File: config.mk
export PLATFORM = ihp-sg13g2
export DESIGN_NAME = chiptune_mixer_flat
export DESIGN_NICKNAME = d
export VERILOG_FILES = /design/src/rtl/chiptune_mixer_if.sv /design/src/rtl/chiptune_mixer.sv /design/src/flat_wrapper.sv
export SDC_FILE = /design/constraint.sdc
export NUM_CORES = 1
export LEC_CHECK = 0
export BUFFER_PORTS_ARGS = -buffer_cell sg13g2_buf_2
export CAP_MARGIN = 30
export CORE_ASPECT_RATIO = 0.8
export CORE_UTILIZATION = 55
export DETAILED_ROUTE_END_ITERATION = 10
export PLACE_DENSITY = 0.75
export RECOVER_POWER = 25
export REMOVE_ABC_BUFFERS = 1
export SYNTH_ARGS = -nofsm -noshare
export SYNTH_HDL_FRONTEND = slang
export SYNTH_SLANG_ARGS = --single-unit
File: constraint.sdc
create_clock -name clk -period 1.6 [get_ports clk]
set_input_delay 0.24 -clock clk [delete_from_list [all_inputs] [get_ports clk]]
set_output_delay 0.24 -clock clk [all_outputs]
set_load 0.01 [all_outputs]
File: src/rtl/chiptune_mixer_if.sv
// ---------------------------------------------------------------------------
// chiptune_mixer_if
// Parallel register-write port of the chiptune mixer.
//   wr_en    1      write strobe, one write per cycle
//   wr_addr  AW     {channel index, register index[1:0]}
//   wr_data  8      write data
// Modports: master (register writer), slave (mixer).
// AW = 2 + max(1, clog2(NUM_CH)).
// ---------------------------------------------------------------------------
interface chiptune_mixer_if #(
  parameter int NUM_CH = 2
);
  localparam int CH_W = ($clog2(NUM_CH) > 1) ? $clog2(NUM_CH) : 1;
  localparam int AW   = 2 + CH_W;

  logic          wr_en;
  logic [AW-1:0] wr_addr;
  logic [7:0]    wr_data;

  modport master (output wr_en, wr_addr, wr_data);
  modport slave  (input  wr_en, wr_addr, wr_data);
endinterface

File: src/rtl/chiptune_mixer.sv
// ---------------------------------------------------------------------------
// chiptune_mixer
// NUM_CH NES-style rectangle channels (duty sequencer, envelope, length
// counter) clocked by an internal 240/120 Hz frame sequencer, mixed into one
// saturating registered DAC word.
//   clk           system clock
//   rst           synchronous reset, active-high
//   wr_bus        register write port (slave modport)
//   quarter_tick  one-clock 240 Hz pulse
//   half_tick     one-clock 120 Hz pulse, every second quarter_tick
//   ch_active     bit n = length counter of channel n is non-zero
//   dac           mixed audio sample, min(sum of levels, 2^DAC_W-1)
// Register map per channel (reg = wr_addr[1:0]):
//   0: duty[7:6] halt[5] const[4] vol[3:0]
//   1: enable[0]
//   2: period[7:0]
//   3: length index[7:3] period[10:8]
// ---------------------------------------------------------------------------
module chiptune_mixer #(
  parameter int CLKRATE = 4800,
  parameter int NUM_CH  = 2,
  parameter int DAC_W   = 5
) (
  input  logic              clk,
  input  logic              rst,
  chiptune_mixer_if.slave   wr_bus,
  output logic              quarter_tick,
  output logic              half_tick,
  output logic [NUM_CH-1:0] ch_active,
  output logic [DAC_W-1:0]  dac
);

  localparam int QP      = CLKRATE / 240;
  localparam int FC_W    = (QP > 1) ? $clog2(QP) : 1;
  localparam int CH_W    = ($clog2(NUM_CH) > 1) ? $clog2(NUM_CH) : 1;
  localparam int AW      = 2 + CH_W;
  localparam int SUM_W   = 4 + $clog2(NUM_CH + 1);
  localparam int DAC_MAX = (1 << DAC_W) - 1;

  // Step positions where the rectangle output is high, per duty setting.
  function automatic logic duty_high(input logic [1:0] duty, input logic [2:0] step);
    logic hi;
    case (duty)
      2'd0:    hi = (step == 3'd1);
      2'd1:    hi = (step == 3'd1) || (step == 3'd2);
      2'd2:    hi = (step >= 3'd1) && (step <= 3'd4);
      default: hi = (step == 3'd0) || (step >= 3'd3);
    endcase
    return hi;
  endfunction

  // -------------------------------------------------------------------------
  // Frame sequencer
  // -------------------------------------------------------------------------
  logic [FC_W-1:0] r_frame_cnt;
  logic            r_half_phase;
  logic            r_quarter_tick;
  logic            r_half_tick;

  // NOTE: sequential state uses non-blocking assignments so every block
  // samples the pre-edge values of all registers, independent of block order.
  always_ff @(posedge clk) begin
    if (rst) begin
      r_frame_cnt    <= '0;
      r_half_phase   <= 1'b0;
      r_quarter_tick <= 1'b0;
      r_half_tick    <= 1'b0;
    end else begin
      r_quarter_tick <= 1'b0;
      r_half_tick    <= 1'b0;
      if (r_frame_cnt == FC_W'(QP - 1)) begin
        r_frame_cnt    <= '0;
        r_quarter_tick <= 1'b1;
        // The first wrap after reset is a quarter only; halves follow on
        // every second wrap.
        r_half_tick    <= r_half_phase;
        r_half_phase   <= ~r_half_phase;
      end else begin
        r_frame_cnt <= r_frame_cnt + 1'b1;
      end
    end
  end

  assign quarter_tick = r_quarter_tick;
  assign half_tick    = r_half_tick;

  // -------------------------------------------------------------------------
  // Channels
  // -------------------------------------------------------------------------
  logic [CH_W-1:0]   w_ch;
  logic [1:0]        w_reg;
  logic [6:0]        w_len_load;
  logic [3:0]        w_level  [NUM_CH];
  logic [NUM_CH-1:0] w_len_nz;

  assign w_ch       = wr_bus.wr_addr[AW-1:2];
  assign w_reg      = wr_bus.wr_addr[1:0];
  // 2*(L+1) for the 5-bit length index in wr_data[7:3].
  assign w_len_load = 7'({wr_bus.wr_data[7:3], 1'b0}) + 7'd2;

  for (genvar n = 0; n < NUM_CH; n++) begin : g_ch
    logic        w_sel;
    logic        w_wr0, w_wr1, w_wr2, w_wr3;
    logic [1:0]  r_duty;
    logic        r_halt, r_const, r_enable, r_start;
    logic [3:0]  r_vol, r_divider, r_decay, r_level;
    logic [10:0] r_period, r_timer;
    logic [2:0]  r_step;
    logic [6:0]  r_length;

    // Channel indices >= NUM_CH have no generated slice, so such writes
    // match nothing and are dropped.
    assign w_sel = wr_bus.wr_en && (w_ch == CH_W'(n));
    assign w_wr0 = w_sel && (w_reg == 2'd0);
    assign w_wr1 = w_sel && (w_reg == 2'd1);
    assign w_wr2 = w_sel && (w_reg == 2'd2);
    assign w_wr3 = w_sel && (w_reg == 2'd3);

    always_ff @(posedge clk) begin
      if (rst) begin
        r_duty    <= '0;
        r_halt    <= 1'b0;
        r_const   <= 1'b0;
        r_vol     <= '0;
        r_enable  <= 1'b0;
        r_period  <= '0;
        r_timer   <= '0;
        r_step    <= '0;
        r_length  <= '0;
        r_start   <= 1'b0;
        r_divider <= '0;
        r_decay   <= '0;
        r_level   <= '0;
      end else begin
        if (w_wr0) {r_duty, r_halt, r_const, r_vol} <= wr_bus.wr_data;
        if (w_wr1) r_enable <= wr_bus.wr_data[0];
        if (w_wr2) r_period[7:0] <= wr_bus.wr_data;
        if (w_wr3) r_period[10:8] <= wr_bus.wr_data[2:0];

        // Period writes only take effect at the next reload.
        if (r_timer == 11'd0) begin
          r_timer <= r_period;
          r_step  <= r_step + 3'd1;
        end else begin
          r_timer <= r_timer - 11'd1;
        end
        // NOTE: a later non-blocking assignment to the same register in the
        // same block wins, which is how a reg-3 write overrides the step
        // advance (and, below, the envelope's flag clear).
        if (w_wr3) r_step <= 3'd0;

        // Disable beats load beats the half-frame decrement.
        if (w_wr1 && !wr_bus.wr_data[0]) begin
          r_length <= '0;
        end else if (w_wr3 && r_enable) begin
          r_length <= w_len_load;
        end else if (r_half_tick && (r_length != 7'd0) && !r_halt) begin
          r_length <= r_length - 7'd1;
        end

        // Envelope runs from pre-write state; a same-cycle reg-3 write
        // leaves the start flag set for the next quarter.
        if (r_quarter_tick) begin
          if (r_start) begin
            r_start   <= 1'b0;
            r_decay   <= 4'd15;
            r_divider <= r_vol;
          end else if (r_divider == 4'd0) begin
            r_divider <= r_vol;
            if (r_decay != 4'd0) r_decay <= r_decay - 4'd1;
            else if (r_halt)     r_decay <= 4'd15;
          end else begin
            r_divider <= r_divider - 4'd1;
          end
        end
        if (w_wr3) r_start <= 1'b1;

        // Periods below 8 are ultrasonic and muted.
        if (duty_high(r_duty, r_step) && (r_length != 7'd0) && r_enable &&
            (r_period >= 11'd8))
          r_level <= r_const ? r_vol : r_decay;
        else
          r_level <= 4'd0;
      end
    end

    assign w_level[n]  = r_level;
    assign w_len_nz[n] = (r_length != 7'd0);
  end

  // -------------------------------------------------------------------------
  // Mixer
  // -------------------------------------------------------------------------
  logic [SUM_W-1:0]  w_sum;
  logic [NUM_CH-1:0] r_active;
  logic [DAC_W-1:0]  r_dac;

  // NOTE: every combinational output gets a default before the loop, so no
  // path leaves it unassigned and no latch is inferred.
  always_comb begin
    w_sum = '0;
    for (int i = 0; i < NUM_CH; i++) w_sum = w_sum + SUM_W'(w_level[i]);
  end

  always_ff @(posedge clk) begin
    if (rst) begin
      r_active <= '0;
      r_dac    <= '0;
    end else begin
      r_active <= w_len_nz;
      if (int'(w_sum) > DAC_MAX) r_dac <= DAC_W'(DAC_MAX);
      else                       r_dac <= DAC_W'(w_sum);
    end
  end

  assign ch_active = r_active;
  assign dac       = r_dac;

endmodule

File: src/flat_wrapper.sv
// flat-port wrapper written by rule: the top's interface ports become plain ports
module chiptune_mixer_flat 
#(
  parameter int CLKRATE = 4800,
  parameter int NUM_CH  = 2,
  parameter int DAC_W   = 5
)
  (clk, rst, quarter_tick, half_tick, ch_active, dac, wr_bus_wr_en, wr_bus_wr_addr, wr_bus_wr_data);
  chiptune_mixer_if #(.NUM_CH(NUM_CH)) wr_bus_i ();
  input  logic clk;
  input  logic rst;
  output logic quarter_tick;
  output logic half_tick;
  output logic [NUM_CH-1:0] ch_active;
  output logic [DAC_W-1:0] dac;
  input wire logic [$bits(wr_bus_i.wr_en)-1:0] wr_bus_wr_en;
  input wire logic [$bits(wr_bus_i.wr_addr)-1:0] wr_bus_wr_addr;
  input wire logic [$bits(wr_bus_i.wr_data)-1:0] wr_bus_wr_data;
  assign wr_bus_i.wr_en = wr_bus_wr_en;
  assign wr_bus_i.wr_addr = wr_bus_wr_addr;
  assign wr_bus_i.wr_data = wr_bus_wr_data;
  chiptune_mixer #(.CLKRATE(CLKRATE), .NUM_CH(NUM_CH), .DAC_W(DAC_W)) u_core (.clk(clk), .rst(rst), .wr_bus(wr_bus_i), .quarter_tick(quarter_tick), .half_tick(half_tick), .ch_active(ch_active), .dac(dac));
endmodule
# == Word level (Yosys, flattened, before mapping) ==
# Index checks and enable logic that the tools add are counted.
# totals
register_bits,123
output_inout_bits,9
word_cells,166
# op_classes
addsub,13
n_lt_le_gt_ge,9
n_eq_ne,12
muxes,29
bitwise_logic,5
reduce_logical,64
# ops
operator,count
2-to-1 mux 4 bit,14
2-to-1 mux 7 bit,4
logical AND 1 bit,26
>= comparator 11 x 4 -> 1 bit (second input constant),2
logical NOT 11 bit,2
2-to-1 mux 11 bit,2
subtractor 11 x 1 -> 11 bit (second input constant),2
OR reduction 2 bit,8
subtractor 4 x 1 -> 4 bit (second input constant),4
nonzero test 7 bit,2
subtractor 7 x 1 -> 7 bit (second input constant),2
nonzero test 2 bit,6
equality test 2 bit (second input constant),4
logical NOT 4 bit,2
nonzero test 4 bit,2
adder 6 x 2 -> 7 bit (second input constant),1
adder 3 x 1 -> 3 bit (second input constant),2
equality test 2 x 1 -> 1 bit (second input constant),3
equality test 3 x 1 -> 1 bit (second input constant),2
equality test 3 x 2 -> 1 bit (second input constant),2
>= comparator 3 x 1 -> 1 bit (second input constant),2
>= comparator 3 x 2 -> 1 bit (second input constant),2
greater-than comparator 6 x 5 -> 1 bit (second input constant),1
less-or-equal comparator 3 bit (second input constant),2
other kinds (13),33

# == Longest topological paths before layout ==
# Gate-level depths: netlist (run 1).
# depth
depth_word,9
mapped_depth,7

# == Worst setup path after synthesis (run 1) ==
# OpenSTA, ideal clock, no wires.
# synth_path
kind,register -> register
from,register u_core.g_ch[0].r_divider[0]
to,register u_core.g_ch[0].r_decay[2]
setup_time_ps,124
arrival_time_ps,1001
required_ps,1476
path_slack_ps,475
stages_incl_launch_ff,8
synth_period_minus_slack_ps,1125
path_cell_list,dfrbpq_1 -> buf_8 -> or4_1 -> a221oi_1 -> buf_2 -> nand3b_1 -> xor2_1 -> a21oi_2
# synth_via
elab_chain_len,3
# synth_rtl
item,line,text
start: declaration,chiptune_mixer.sv:106,"logic [3:0] r_vol, r_divider, r_decay, r_level;"
start signal: assignment,chiptune_mixer.sv:167,r_divider <= r_vol;
start signal: assignment,chiptune_mixer.sv:169,r_divider <= r_vol;
start signal: assignment,chiptune_mixer.sv:173,r_divider <= r_divider - 4'd1;
logical NOT 4 bit,chiptune_mixer.sv:168,end else if (r_divider == 4'd0) begin
nonzero test 2 bit (no line),-,
AND reduction 3 bit (no line),-,
end signal: assignment,chiptune_mixer.sv:170,if (r_decay != 4'd0) r_decay <= r_decay - 4'd1;
end: declaration,chiptune_mixer.sv:106,
# No other way between the ends.
# A chain may end at the register's enable or synchronous reset.

# == Worst setup path after layout (run 1) ==
# layout_path
from,register u_core.g_ch[0].r_length[1]
to,register u_core.g_ch[0].r_length[4]
# layout_via
elab_chain_len,4
# layout_rtl
item,line,text
start: declaration,chiptune_mixer.sv:109,logic [6:0] r_length;
start signal: assignment,chiptune_mixer.sv:156,r_length <= w_len_load;
start signal: assignment,chiptune_mixer.sv:158,r_length <= r_length - 7'd1;
"parallel branches: the longest is 4 deep, another holds subtractor 7 x 1 -> 7 bit",-,
# Parallel ways; which one is timed is not known. The select of a mux whose other input is x is not followed.

==> results of run 1 <==
## per-layer routing
layer	wire length, um	vias to the layer above	global-route usage (%)	share of wire (%)
Metal3	9110	106	14.1	45
Metal4	660	0	0.256	3.2
Metal2	10600	2385	21.6	52
Metal5	0	-	0	0
Metal1	-	2730	-	-
## power by group through the flow
stage | clock network, W | registers, W | logic [W]
6_report | 0.00415 | 0.00465 | 0.000987
3_3_place_gp | 0 | 0.00466 | 0.000924
2_1_floorplan | 0 | 0.00463 | 0.000722
4_1_cts | 0.00418 | 0.00464 | 0.000977
3_5_place_dp | 0 | 0.00467 | 0.000963
5_1_grt | 0.00435 | 0.00467 | 0.00110
## cell usage in the layout (no fill, tap or decap), types with 2 or more instances in the layout
cell type / count
and2_1: 13
a21oi_1: 80
buf_2: 20
buf_8: 33
and3_1: 2
dfrbpq_1: 123
or2_1: 8
nand2_2: 4
a221oi_1: 10
or4_1: 6
nand2_1: 103
nand4_1: 8
buf_16: 16
nand3b_1: 8
a21oi_2: 2
nand2b_1: 17
o21ai_1: 38
mux2_1: 7
nor2_2: 2
nor2_1: 69
nand3_1: 13
a22oi_1: 5
tiehi: 123
nor4_1: 12
xor2_1: 19
inv_1: 28
nor2b_1: 26
nor4_2: 2
buf_1: 24
nor3_1: 42
xnor2_1: 15
a21o_1: 5
## per-stage QoR
| stage | util, % | cell area, sq um | hold WS (ns) | cells | setup slack [ns] |
|---|---|---|---|---|---|
| finish | 68.9 | 13800 | 0.113 | 886 | 0.271 |
| global route | 68.9 | 13800 | 0.104 | 886 | 0.153 |
| CTS | 69.0 | 13800 | 0.0499 | 886 | 0.269 |
| detailed placement | 61.4 | 12300 | 0.272 | 832 | 0.290 |
| global placement | 61.4 | 12300 | 0.271 | 832 | 0.296 |
| floorplan | - | 11900 | 0.265 | 788 | 0.459 |
## state kept, by name, summed over array words and instances, names as in the netlist, 4 cells and up
register / flops
u_core.dac: 5
u_core.g_ch.r_decay: 8
u_core.g_ch.r_divider: 8
u_core.g_ch.r_duty: 4
u_core.g_ch.r_length: 14
u_core.g_ch.r_level: 8
u_core.g_ch.r_period: 22
u_core.g_ch.r_step: 6
u_core.g_ch.r_timer: 22
u_core.g_ch.r_vol: 8
u_core.r_frame_cnt: 5
## worst max-delay path: cells and delay by family (launching register included)
family          cells  cell delay [ns]
xor+xnor            1             0.13
flops               1             0.20
compound gates      1             0.08
simple gates        3             0.80
## layout make-up
cell class / instances / area (sq um)
Sequential cell: 123 / 6030
Tie cell: 123 / 893
Clock buffer: 49 / 1500
Timing Repair Buffer: 44 / 356
Inverter: 23 / 125
Fill cell: 932 / 6230
Clock inverter: 5 / 27.2
Multi-Input combinational cell: 519 / 4900
## final timing paths
check,endpoint,slack [ns],depth (start not counted)
setup / recovery,u_core.g_ch[0].r_length[4]$_SDFFE_PP0P_,0.27,5
hold / removal,u_core.g_ch[1].r_duty[0]$_SDFFE_PP0P_,0.11,2
setup reg to reg,u_core.g_ch[0].r_length[4]$_SDFFE_PP0P_,0.27,5
hold reg to reg,u_core.half_tick$_SDFF_PP0_,0.28,1
## cell families (layout without fill, tap and decap cells)
| family | after synthesis | in the layout | share of synthesized area, % |
|---|---|---|---|
| AND/OR/NAND/NOR | 338 | 338 | 25.5 |
| AO/OA/AOI/OAI | 140 | 140 | 11.9 |
| flip-flops | 123 | 123 | 52.7 |
| buffers and inverters | 68 | 121 | 4.41 |
| XOR/XNOR | 34 | 34 | 4.31 |
| multiplexers | 7 | 7 | 1.11 |
| other | 1 | 123 | 0.0634 |
==> impl_metrics.py, run 1 <==
metrics = {
    "floorplan": {
        "taps": 0,
        "rows": 33,
        "core_sq_um": 20100,
        "initial_utilization_pct": 57.0,
        "io_pins": 23,
        "die_w_um": 196,
        "dieHeight_um": 164,
        "die_area_sq_um": 32200,
    },
    "setup_path": {
        "cp_max_fo": 6,
        "critical_path_class": "reg -> reg",
        "crit_required_ns": 1.83,
        "crit_path_start_kind": "register",
        "path_cells": "nor2_1 -> nand4_1 -> nand4_1 -> xor2_1 -> a21oi_1",
        "cpMostUsedCell": "nand4_1",
        "max_stage_delay_ns": 0.44,
        "worst_path_max_delay_cell": "nand4_1",
        "critPathCaptureType": "register",
        "crit_start": "u_core.g_ch[0].r_length[1]$_SDFFE_PP0P_",
        "critical_path_arrival_ns": 1.56,
        "reg2reg_from": "u_core.g_ch[0].r_length[1]$_SDFFE_PP0P_",
    },
    "synth": {
        "synth_area_sq_um": 11400,
        "ys_seq_area_share_pct": 52.7,
        "synth_top_area_cell": "dfrbpq_1",
        "synthCells": 711,
        "synth.area.top_cells": "dfrbpq_1 (53%), nand2_1 (6.5%), a21oi_1 (6.3%)",
        "syn_avg_cell_area_sq_um": 16.1,
        "synth_cell_types": 35,
        "synthFlopType": "dfrbpq_1",
        "synth_top_area_share_pct": 52.7,
        "ys_ff_latch": 123,
        "synth_most_common_cell": "dfrbpq_1",
        "synthTopCellsByCount": "dfrbpq_1 (123), nand2_1 (102), a21oi_1 (80)",
        "yosys_warnings": 1,
    },
    "sta": {
        "drv_fanout": 1,
        "finalClockSkew_ns": 0.00714,
        "max_freq_ghz": 0.753,
        "relSlewSlack_pct": 82.7,
        "rsz0062_at_grt": "no",
        "finalCritPeriodShare_pct": 83.1,
        "worst_pin_slew_ns": 0.433,
        "drv_slew": 0,
        "fin_tns_setup_ns": 0,
        "setup_violations": 0,
        "min_period_ns": 1.33,
        "hold_viol": 0,
    },
    "clock_tree": {
        "clkLatencyLatePin_ns": 0.36,
        "cts_tree": "built",
        "cts_hold_buf": 0,
        "htree_levels": 5,
        "cts_root_buf": "buf_8",
        "cts_buffers": 49,
        "cts_sinks": 123,
        "cts_resized": 0,
        "clk_pin_slew_ns": 0.02,
        "clockBufferDepth": 3,
        "post-cts-setup-buffers": 0,
    },
    "power_and_ir_drop": {
        "clock_power_share_pct": 42.4,
        "switchingPower_w": 0.00191,
        "p_seq_share_pct": 47.5,
        "powerDensity_nw_per_um2": 708,
        "power_w": 0.00978,
        "ir_drop_uv": 7780,
        "internal_power_w": 0.00787,
        "switching_share_pct": 19.6,
        "power_frac_comb_pct": 10.1,
        "power.leakage_nw": 478,
    },
    "routing": {
        "drt_first_pass_iters": 4,
        "antenna_left": 0,
        "viasPerCell": 5.89,
        "drc": 0,
        "vias": 5221,
        "wl_per_cell_um": 22.9,
        "drt_iter0_markers": 243,
        "wl_mm": 20.3,
    },
    "global_route": {
        "grt_pass1_vias": 5199,
        "grt_max_degree": 17,
        "grt_pass1_wl_mm": 32.6,
        "antenna_found_initial": 0,
        "gr-total-overflow": 0,
        "track_usage_pct": 8.75,
    },
    "final_layout": {
        "drive_above_1_share_pct": 9.14,
        "antennaDiodeCount": 0,
        "synthToLayoutAreaGrowth_pct": 20.9,
        "final_nets": 897,
    },
    "status": {
        "failed_checks": "max-fanout violations",
        "status": "finished, violations left",
    },
    "placed_design": {
        "port_buffers": 22,
        "hpwl_mm": 14.8,
        "gp_congestion": 0.477,
    },
    "job": {
        "cap_violations": 0,
    },
    "worst_hold_path": {
        "hp-class": "in -> reg",
        "hold_start": "rst",
    },
}
No activity file was read; power rests on OpenSTA's default activity.
==> inputs of run 2 (changes only) <==
--- a/config.mk
+++ b/config.mk
@@ -10,7 +10,7 @@
 export CORE_ASPECT_RATIO = 0.8
 export CORE_UTILIZATION = 55
 export DETAILED_ROUTE_END_ITERATION = 10
-export PLACE_DENSITY = 0.75
+export PLACE_DENSITY = 0.78
 export RECOVER_POWER = 25
 export REMOVE_ABC_BUFFERS = 1
 export SYNTH_ARGS = -nofsm -noshare
==> constraint.sdc (replaced) <==
create_clock -name clk -period 1.1 [get_ports clk]
set_input_delay 0.165 -clock clk [delete_from_list [all_inputs] [get_ports clk]]
set_output_delay 0.165 -clock clk [all_outputs]
set_load 0.01 [all_outputs]
==> run 2 against run 1 <==
The flow still finishes with violations (max-fanout violations). Final area increased by 4.0%. Non-clock buffer count is 53 higher. Flip-flop and latch count is the same. Sequential share of layout area shrank 1.5 points. Die area did not move. Count of clock-buffer cells in the layout is the same. Worst hold slack lost 0.077 ns. Via count rose by 6.1%. Sequential power grew 45%. Critical endpoint is now u_core.g_ch[0].r_decay[2]$_SDFFE_PP0P_. Largest power group unchanged.
==> impl_metrics.py, run 2 (synthesis results as in run 1) <==
metrics = {
    "global_route": {
        "grt_pass1_wl_mm": 35.1,
        "grt_pass1_vias": 5656,
        "track_usage_pct": 9.34,
        "antenna_found_initial": 0,
        "grt_max_degree": 17,
        "gr-total-overflow": 0,
    },
    "clock_tree": {
        "cts_buffers": 49,
        "clockBufferDepth": 3,
        "cts_sinks": 123,
        "htree_levels": 5,
        "cts_tree": "built",
        "clkLatencyLatePin_ns": 0.37,
        "clk_pin_slew_ns": 0.02,
        "cts_root_buf": "buf_8",
    },
    "routing": {
        "wl_mm": 21.3,
        "vias": 5537,
        "drc": 0,
        "antenna_left": 0,
        "drt_first_pass_iters": 4,
        "viasPerCell": 5.90,
        "wl_metal4_um": 972,
        "wl_metal3_mm": 9.01,
        "drt_iter0_markers": 308,
        "wl_per_cell_um": 22.7,
        "wl_metal2_mm": 11.3,
        "routed.top_layer": "Metal5",
    },
    "setup_path": {
        "cp_max_fo": 2,
        "crit_path_start_kind": "register",
        "critical_path_arrival_ns": 1.32,
        "crit_required_ns": 1.34,
        "rrSetupSlack_ns": 0.02,
        "critPathCaptureType": "register",
        "critical_path_class": "reg -> reg",
    },
    "floorplan": {
        "rows": 33,
        "die_w_um": 196,
        "dieHeight_um": 164,
        "io_pins": 23,
        "taps": 0,
        "initial_utilization_pct": 57.0,
        "die_area_sq_um": 32200,
        "core_sq_um": 20100,
    },
    "final_layout": {
        "drive_above_1_share_pct": 12.1,
        "antennaDiodeCount": 0,
        "synthToLayoutAreaGrowth_pct": 25.6,
        "finalInstanceArea_sq_um": 14400,
        "layout_common_cells": "tiehi (123), dfrbpq_1 (114), nand2_1 (102), a21oi_1 (80), buf_1 (72)",
        "final_common_cell": "tiehi",
        "final_nets": 950,
        "fillCellCount": 914,
        "reg.largest.list": "u_core.g_ch.r_period: 22 flops, u_core.g_ch.r_timer: 22 flops, u_core.g_ch.r_length: 14 flops",
        "final_core_util_pct": 71.7,
    },
    "sta": {
        "fin_tns_setup_ns": 0,
        "relSlewSlack_pct": 87.2,
        "worst_pin_slew_ns": 0.321,
        "setup_violations": 0,
        "rsz0062_at_grt": "yes",
        "finalCritPeriodShare_pct": 97.8,
        "max_freq_ghz": 0.930,
        "drv_fanout": 1,
        "finalClockSkew_ns": 0.00729,
        "hold_viol": 0,
        "drv_slew": 0,
        "finalHoldWorstSlack_ns": 0.0362,
        "min_period_ns": 1.08,
    },
    "worst_hold_path": {
        "hp-class": "in -> reg",
    },
    "power_and_ir_drop": {
        "powerDensity_nw_per_um2": 1010,
        "power.leakage_nw": 449,
        "ir_drop_uv": 12600,
    },
    "placed_design": {
        "gp_congestion": 0.469,
        "hpwl_mm": 15.3,
        "dpl_cell_area_sq_um": 12600,
        "port_buffers": 22,
    },
    "status": {
        "status": "finished, violations left",
        "failed_checks": "max-fanout violations",
    },
    "job": {
        "cap_violations": 0,
    },
}
[run 2: cell count changes in the layout (fill, tap and decap cells not counted), sizes merged]
cell,previous run,this run
dlygate4sd3,0,1
buf,93,145
[run 2: what timing repair did]
item                                    4_1_cts  5_1_grt
hold buffers                                  1        0
endpoints found under the hold margin         3        0
setup buffers                                 1        7
gates resized for setup                       3       33
endpoints found under the setup margin        4       35
pin swaps                                     3       11
[run 2: where the power goes]
part / switching, W / internal [W] / total (W)
Clock: 0.00170 / 0.00431 / 0.00601
Combinational: 0.000984 / 0.000836 / 0.00182
Sequential: 0.000180 / 0.00655 / 0.00673
[run 2: worst max-delay path, cell delays in order, from the launching register on]
cell and delay (ns):
dfrbpq_2 0.18, or4_1 0.21, a221oi_1 0.16, buf_2 0.12, nand3b_1 0.10, xor2_1 0.13
a21oi_2 0.06
[run 2: metal layers]
layer   up-vias  global-route usage [%]
Metal1     2843                       -
Metal2     2501                    24.3
Metal3      191                    14.3
Metal4        2                  0.0995
Metal5        -                       0
[run 2: through the flow]
stage                     power [W]  setup slack (ns)  std cells
after floorplan             0.00779           -0.0406        788
after global placement      0.00820            0.0569        876
after detailed placement    0.00827           -0.0153        876
after CTS                    0.0143          0.000717        932
after global routing         0.0151           -0.0315        939
final                        0.0146            0.0246        939
[run 2: final timing paths]
check,start,endpoint,cells after the start
max,u_core.g_ch[0].r_divider[1]$_SDFFE_PP0P_,u_core.g_ch[0].r_decay[2]$_SDFFE_PP0P_,6
min,wr_bus_wr_data[3],u_core.g_ch[1].r_length[1]$_SDFFE_PP0P_,2
max reg2reg,u_core.g_ch[0].r_divider[1]$_SDFFE_PP0P_,u_core.g_ch[0].r_decay[2]$_SDFFE_PP0P_,6
min reg2reg,u_core.r_half_phase$_SDFFE_PP0P_,u_core.half_tick$_SDFF_PP0_,1
[run 2: layout make-up]
| cell class | count | area [sq um] | share of cell area (%) |
|---|---|---|---|
| Tie cell | 123 | 893 | 6.21 |
| Timing Repair Buffer | 97 | 791 | 5.50 |
| Multi-Input combinational cell | 519 | 4990 | 34.7 |
| Inverter | 23 | 125 | 0.871 |
| Clock inverter | 5 | 27.2 | 0.189 |
| Sequential cell | 123 | 6040 | 42.0 |
| Clock buffer | 49 | 1500 | 10.5 |
==> inputs of run 3 (changes only) <==
--- a/config.mk
+++ b/config.mk
@@ -5,6 +5,7 @@
 export SDC_FILE = /design/constraint.sdc
 export NUM_CORES = 1
 export LEC_CHECK = 0
+export ABC_AREA = 1
 export BUFFER_PORTS_ARGS = -buffer_cell sg13g2_buf_2
 export CAP_MARGIN = 30
 export CORE_ASPECT_RATIO = 0.8
==> run 3 against run 2 <==
The flow finishes with violations (max-fanout violations, negative setup slack). Sequential power is 0.9% higher. Synthesized cell count is 7.0% higher. Clock power hardly changed. Count of clock-buffer cells in the layout stayed put. Synthesized area is 1.0% lower. Global-route usage is 0.079 points higher. Via count is 5.2% higher. Flip-flop and latch count stayed put. Highest routed layer unchanged.
==> impl_metrics.py, run 3 <==
metrics = {
    "global_route": {
        "track_usage_pct": 9.42,
        "grt_pass1_vias": 5735,
        "antenna_found_initial": 0,
        "grt_pass1_wl_mm": 35.4,
        "grt_max_degree": 17,
        "gr-total-overflow": 0,
    },
    "synth": {
        "synthTopCellsByCount": "dfrbpq_1 (123), inv_1 (111), a21oi_1 (103)",
        "synth_top_area_share_pct": 53.2,
        "syn_avg_cell_area_sq_um": 14.9,
        "synthFlopType": "dfrbpq_1",
        "synth_cell_types": 26,
        "synth_most_common_cell": "dfrbpq_1",
        "synthCells": 761,
        "ys_seq_area_share_pct": 53.2,
        "synth_area_sq_um": 11300,
        "ys_ff_latch": 123,
        "yosys_warnings": 1,
        "synth_top_area_cell": "dfrbpq_1",
        "synth.area.top_cells": "dfrbpq_1 (53%), a21oi_1 (8.3%), o21ai_1 (6.3%)",
    },
    "routing": {
        "viasPerCell": 5.62,
        "drt_iter0_markers": 312,
        "wl_per_cell_um": 21.4,
        "vias": 5823,
        "antenna_left": 0,
        "wl_mm": 22.2,
        "drt_first_pass_iters": 4,
        "drc": 0,
    },
    "sta": {
        "worst_pin_slew_ns": 0.288,
        "drv_slew": 0,
        "min_period_ns": 1.16,
        "finalClockSkew_ns": 0.00492,
        "rsz0062_at_grt": "yes",
        "setup_violations": 18,
        "relSlewSlack_pct": 88.5,
        "finalCritPeriodShare_pct": 105,
        "layout_setup_ws_ns": -0.0603,
        "hold_viol": 0,
        "max_freq_ghz": 0.862,
        "drv_fanout": 1,
    },
    "floorplan": {
        "die_area_sq_um": 31900,
        "taps": 0,
        "dieHeight_um": 163,
        "initial_utilization_pct": 56.8,
        "core_sq_um": 19900,
        "io_pins": 23,
        "rows": 33,
        "die_w_um": 195,
    },
    "power_and_ir_drop": {
        "powerDensity_nw_per_um2": 995,
        "power.leakage_nw": 420,
        "ir_drop_uv": 16500,
    },
    "final_layout": {
        "layout_common_cells": "tiehi (123), dfrbpq_1 (110), inv_1 (108), a21oi_1 (100), buf_1 (90)",
        "finalInstanceArea_sq_um": 14800,
        "synthToLayoutAreaGrowth_pct": 30.7,
        "antennaDiodeCount": 0,
        "fillCellCount": 873,
        "final_common_cell": "tiehi",
        "drive_above_1_share_pct": 16.4,
        "final_nets": 1048,
        "reg.largest.list": "u_core.g_ch.r_period: 22 flops, u_core.g_ch.r_timer: 22 flops, u_core.g_ch.r_length: 14 flops",
    },
    "setup_path": {
        "crit_path_start_kind": "register",
        "critical_path_class": "reg -> reg",
        "critical_path_arrival_ns": 1.41,
        "cp_max_fo": 7,
        "crit_required_ns": 1.35,
        "critPathCaptureType": "register",
        "max_stage_delay_ns": 0.18,
        "worst_path_max_delay_cell": "dfrbpq_2",
        "path_cells": "nor2_2 -> nand3_1 -> nand2b_1 -> nor2_2 -> nand2_2 -> nand2_2 -> buf_1 -> nand3_1 -> nand2_1 -> nor2b_2",
    },
    "placed_design": {
        "dpl_cell_area_sq_um": 12800,
        "gp_congestion": 0.453,
        "port_buffers": 22,
        "dp_slack_ns": -0.0879,
        "hpwl_mm": 15.8,
    },
    "clock_tree": {
        "cts_buffers": 49,
        "cts_tree": "built",
        "htree_levels": 5,
        "clkLatencyLatePin_ns": 0.36,
        "clockBufferDepth": 3,
        "cts_root_buf": "buf_8",
        "cts_hold_buf": 0,
        "clk_pin_slew_ns": 0.02,
        "cts_sinks": 123,
    },
    "job": {
        "cap_violations": 0,
    },
    "status": {
        "status": "finished, violations left",
        "failed_checks": "max-fanout violations, negative setup slack",
    },
    "worst_hold_path": {
        "hp-class": "in -> reg",
    },
}
[run 3: cell types whose count changed in the layout (fill, tap and decap cells not counted), sizes merged, moves of 7 or more]
cell,before,now
inv,28,116
nand3,13,33
nor2b,26,15
buf,145,179
or2,8,1
a21oi,82,103
mux2,7,0
xor2,19,10
o21ai,38,79
nand2b,18,8
nor3,43,35
a221oi,10,0
and2,13,4
nand2,107,93
[run 3: per-stage QoR]
step	hold WS [ns]	util, %	TNS, ns	instances	total power, W
final	0.0363	74.2	-0.438	1037	0.0147
after global routing	0.0334	74.2	-3.80	1037	0.0153
after CTS	0.0126	72.6	-0.562	1019	0.0145
after detailed placement	0.266	64.2	-1.34	951	0.00834
after global placement	0.257	64.2	-0.0104	951	0.00826
after floorplan	0.218	-	-3.89	853	0.00781
[run 3: worst max-delay path, delay by kind of cell (launching register included)]
family                 cells  cell delay (ns)
and+or+nand+nor            9             0.78
DFF                        1             0.18
buffers and inverters      1             0.09
[run 3: kinds of logic (layout without fill, tap and decap cells)]
kind of cell              Yosys count  in the layout  share of synthesized area, %
xor gates and xnor gates           23             23                          2.95
and+or+nand+nor                   284            284                          21.1
AOI/OAI and AO/OA                 189            189                          15.3
other                               1            123                        0.0641
DFF                               123            123                          53.2
buffers and inverters             141            295                          7.34
[run 3: repair_timing]
item,CTS,global route
setup buffers,14,19
pin swaps,7,25
gates resized for setup,15,57
endpoints found under the setup margin,34,56
[run 3: worst paths after layout]
check | startpoint | to | slack [ns] | cells after the start
hold reg to reg | u_core.r_frame_cnt[0]$_SDFF_PP0_ | u_core.r_frame_cnt[0]$_SDFF_PP0_ | 0.27 | 1
hold / removal | wr_bus_wr_addr[0] | u_core.g_ch[0].r_enable$_SDFFE_PP0P_ | 0.04 | 3
setup reg to reg | u_core.g_ch[0].r_length[1]$_SDFFE_PP0P_ | u_core.g_ch[0].r_length[3]$_SDFFE_PP0P_ | -0.06 | 10
setup / recovery | u_core.g_ch[0].r_length[1]$_SDFFE_PP0P_ | u_core.g_ch[0].r_length[3]$_SDFFE_PP0P_ | -0.06 | 10
[run 3: power by group]
group	switching [W]	total, W	internal, W
clock	0.00172	0.00603	0.00431
combinational	0.00112	0.00191	0.000795
sequential	0.000199	0.00679	0.00659
[run 3: routing by layer]
metal | GRT usage, % | wire [um]
Metal4 | 0 | 773
Metal3 | 13.8 | 8980
Metal5 | 0 | 17
Metal2 | 25.4 | 12500
[run 3: layout make-up]
cell class / count / area [sq um] / share of cell area, %
Sequential cell: 123 / 6050 / 40.9
Inverter: 111 / 622 / 4.20
Tie cell: 123 / 893 / 6.03
Clock buffer: 49 / 1500 / 10.2
Timing Repair Buffer: 130 / 1080 / 7.32
Multi-Input combinational cell: 496 / 4620 / 31.2
Clock inverter: 5 / 27.2 / 0.184
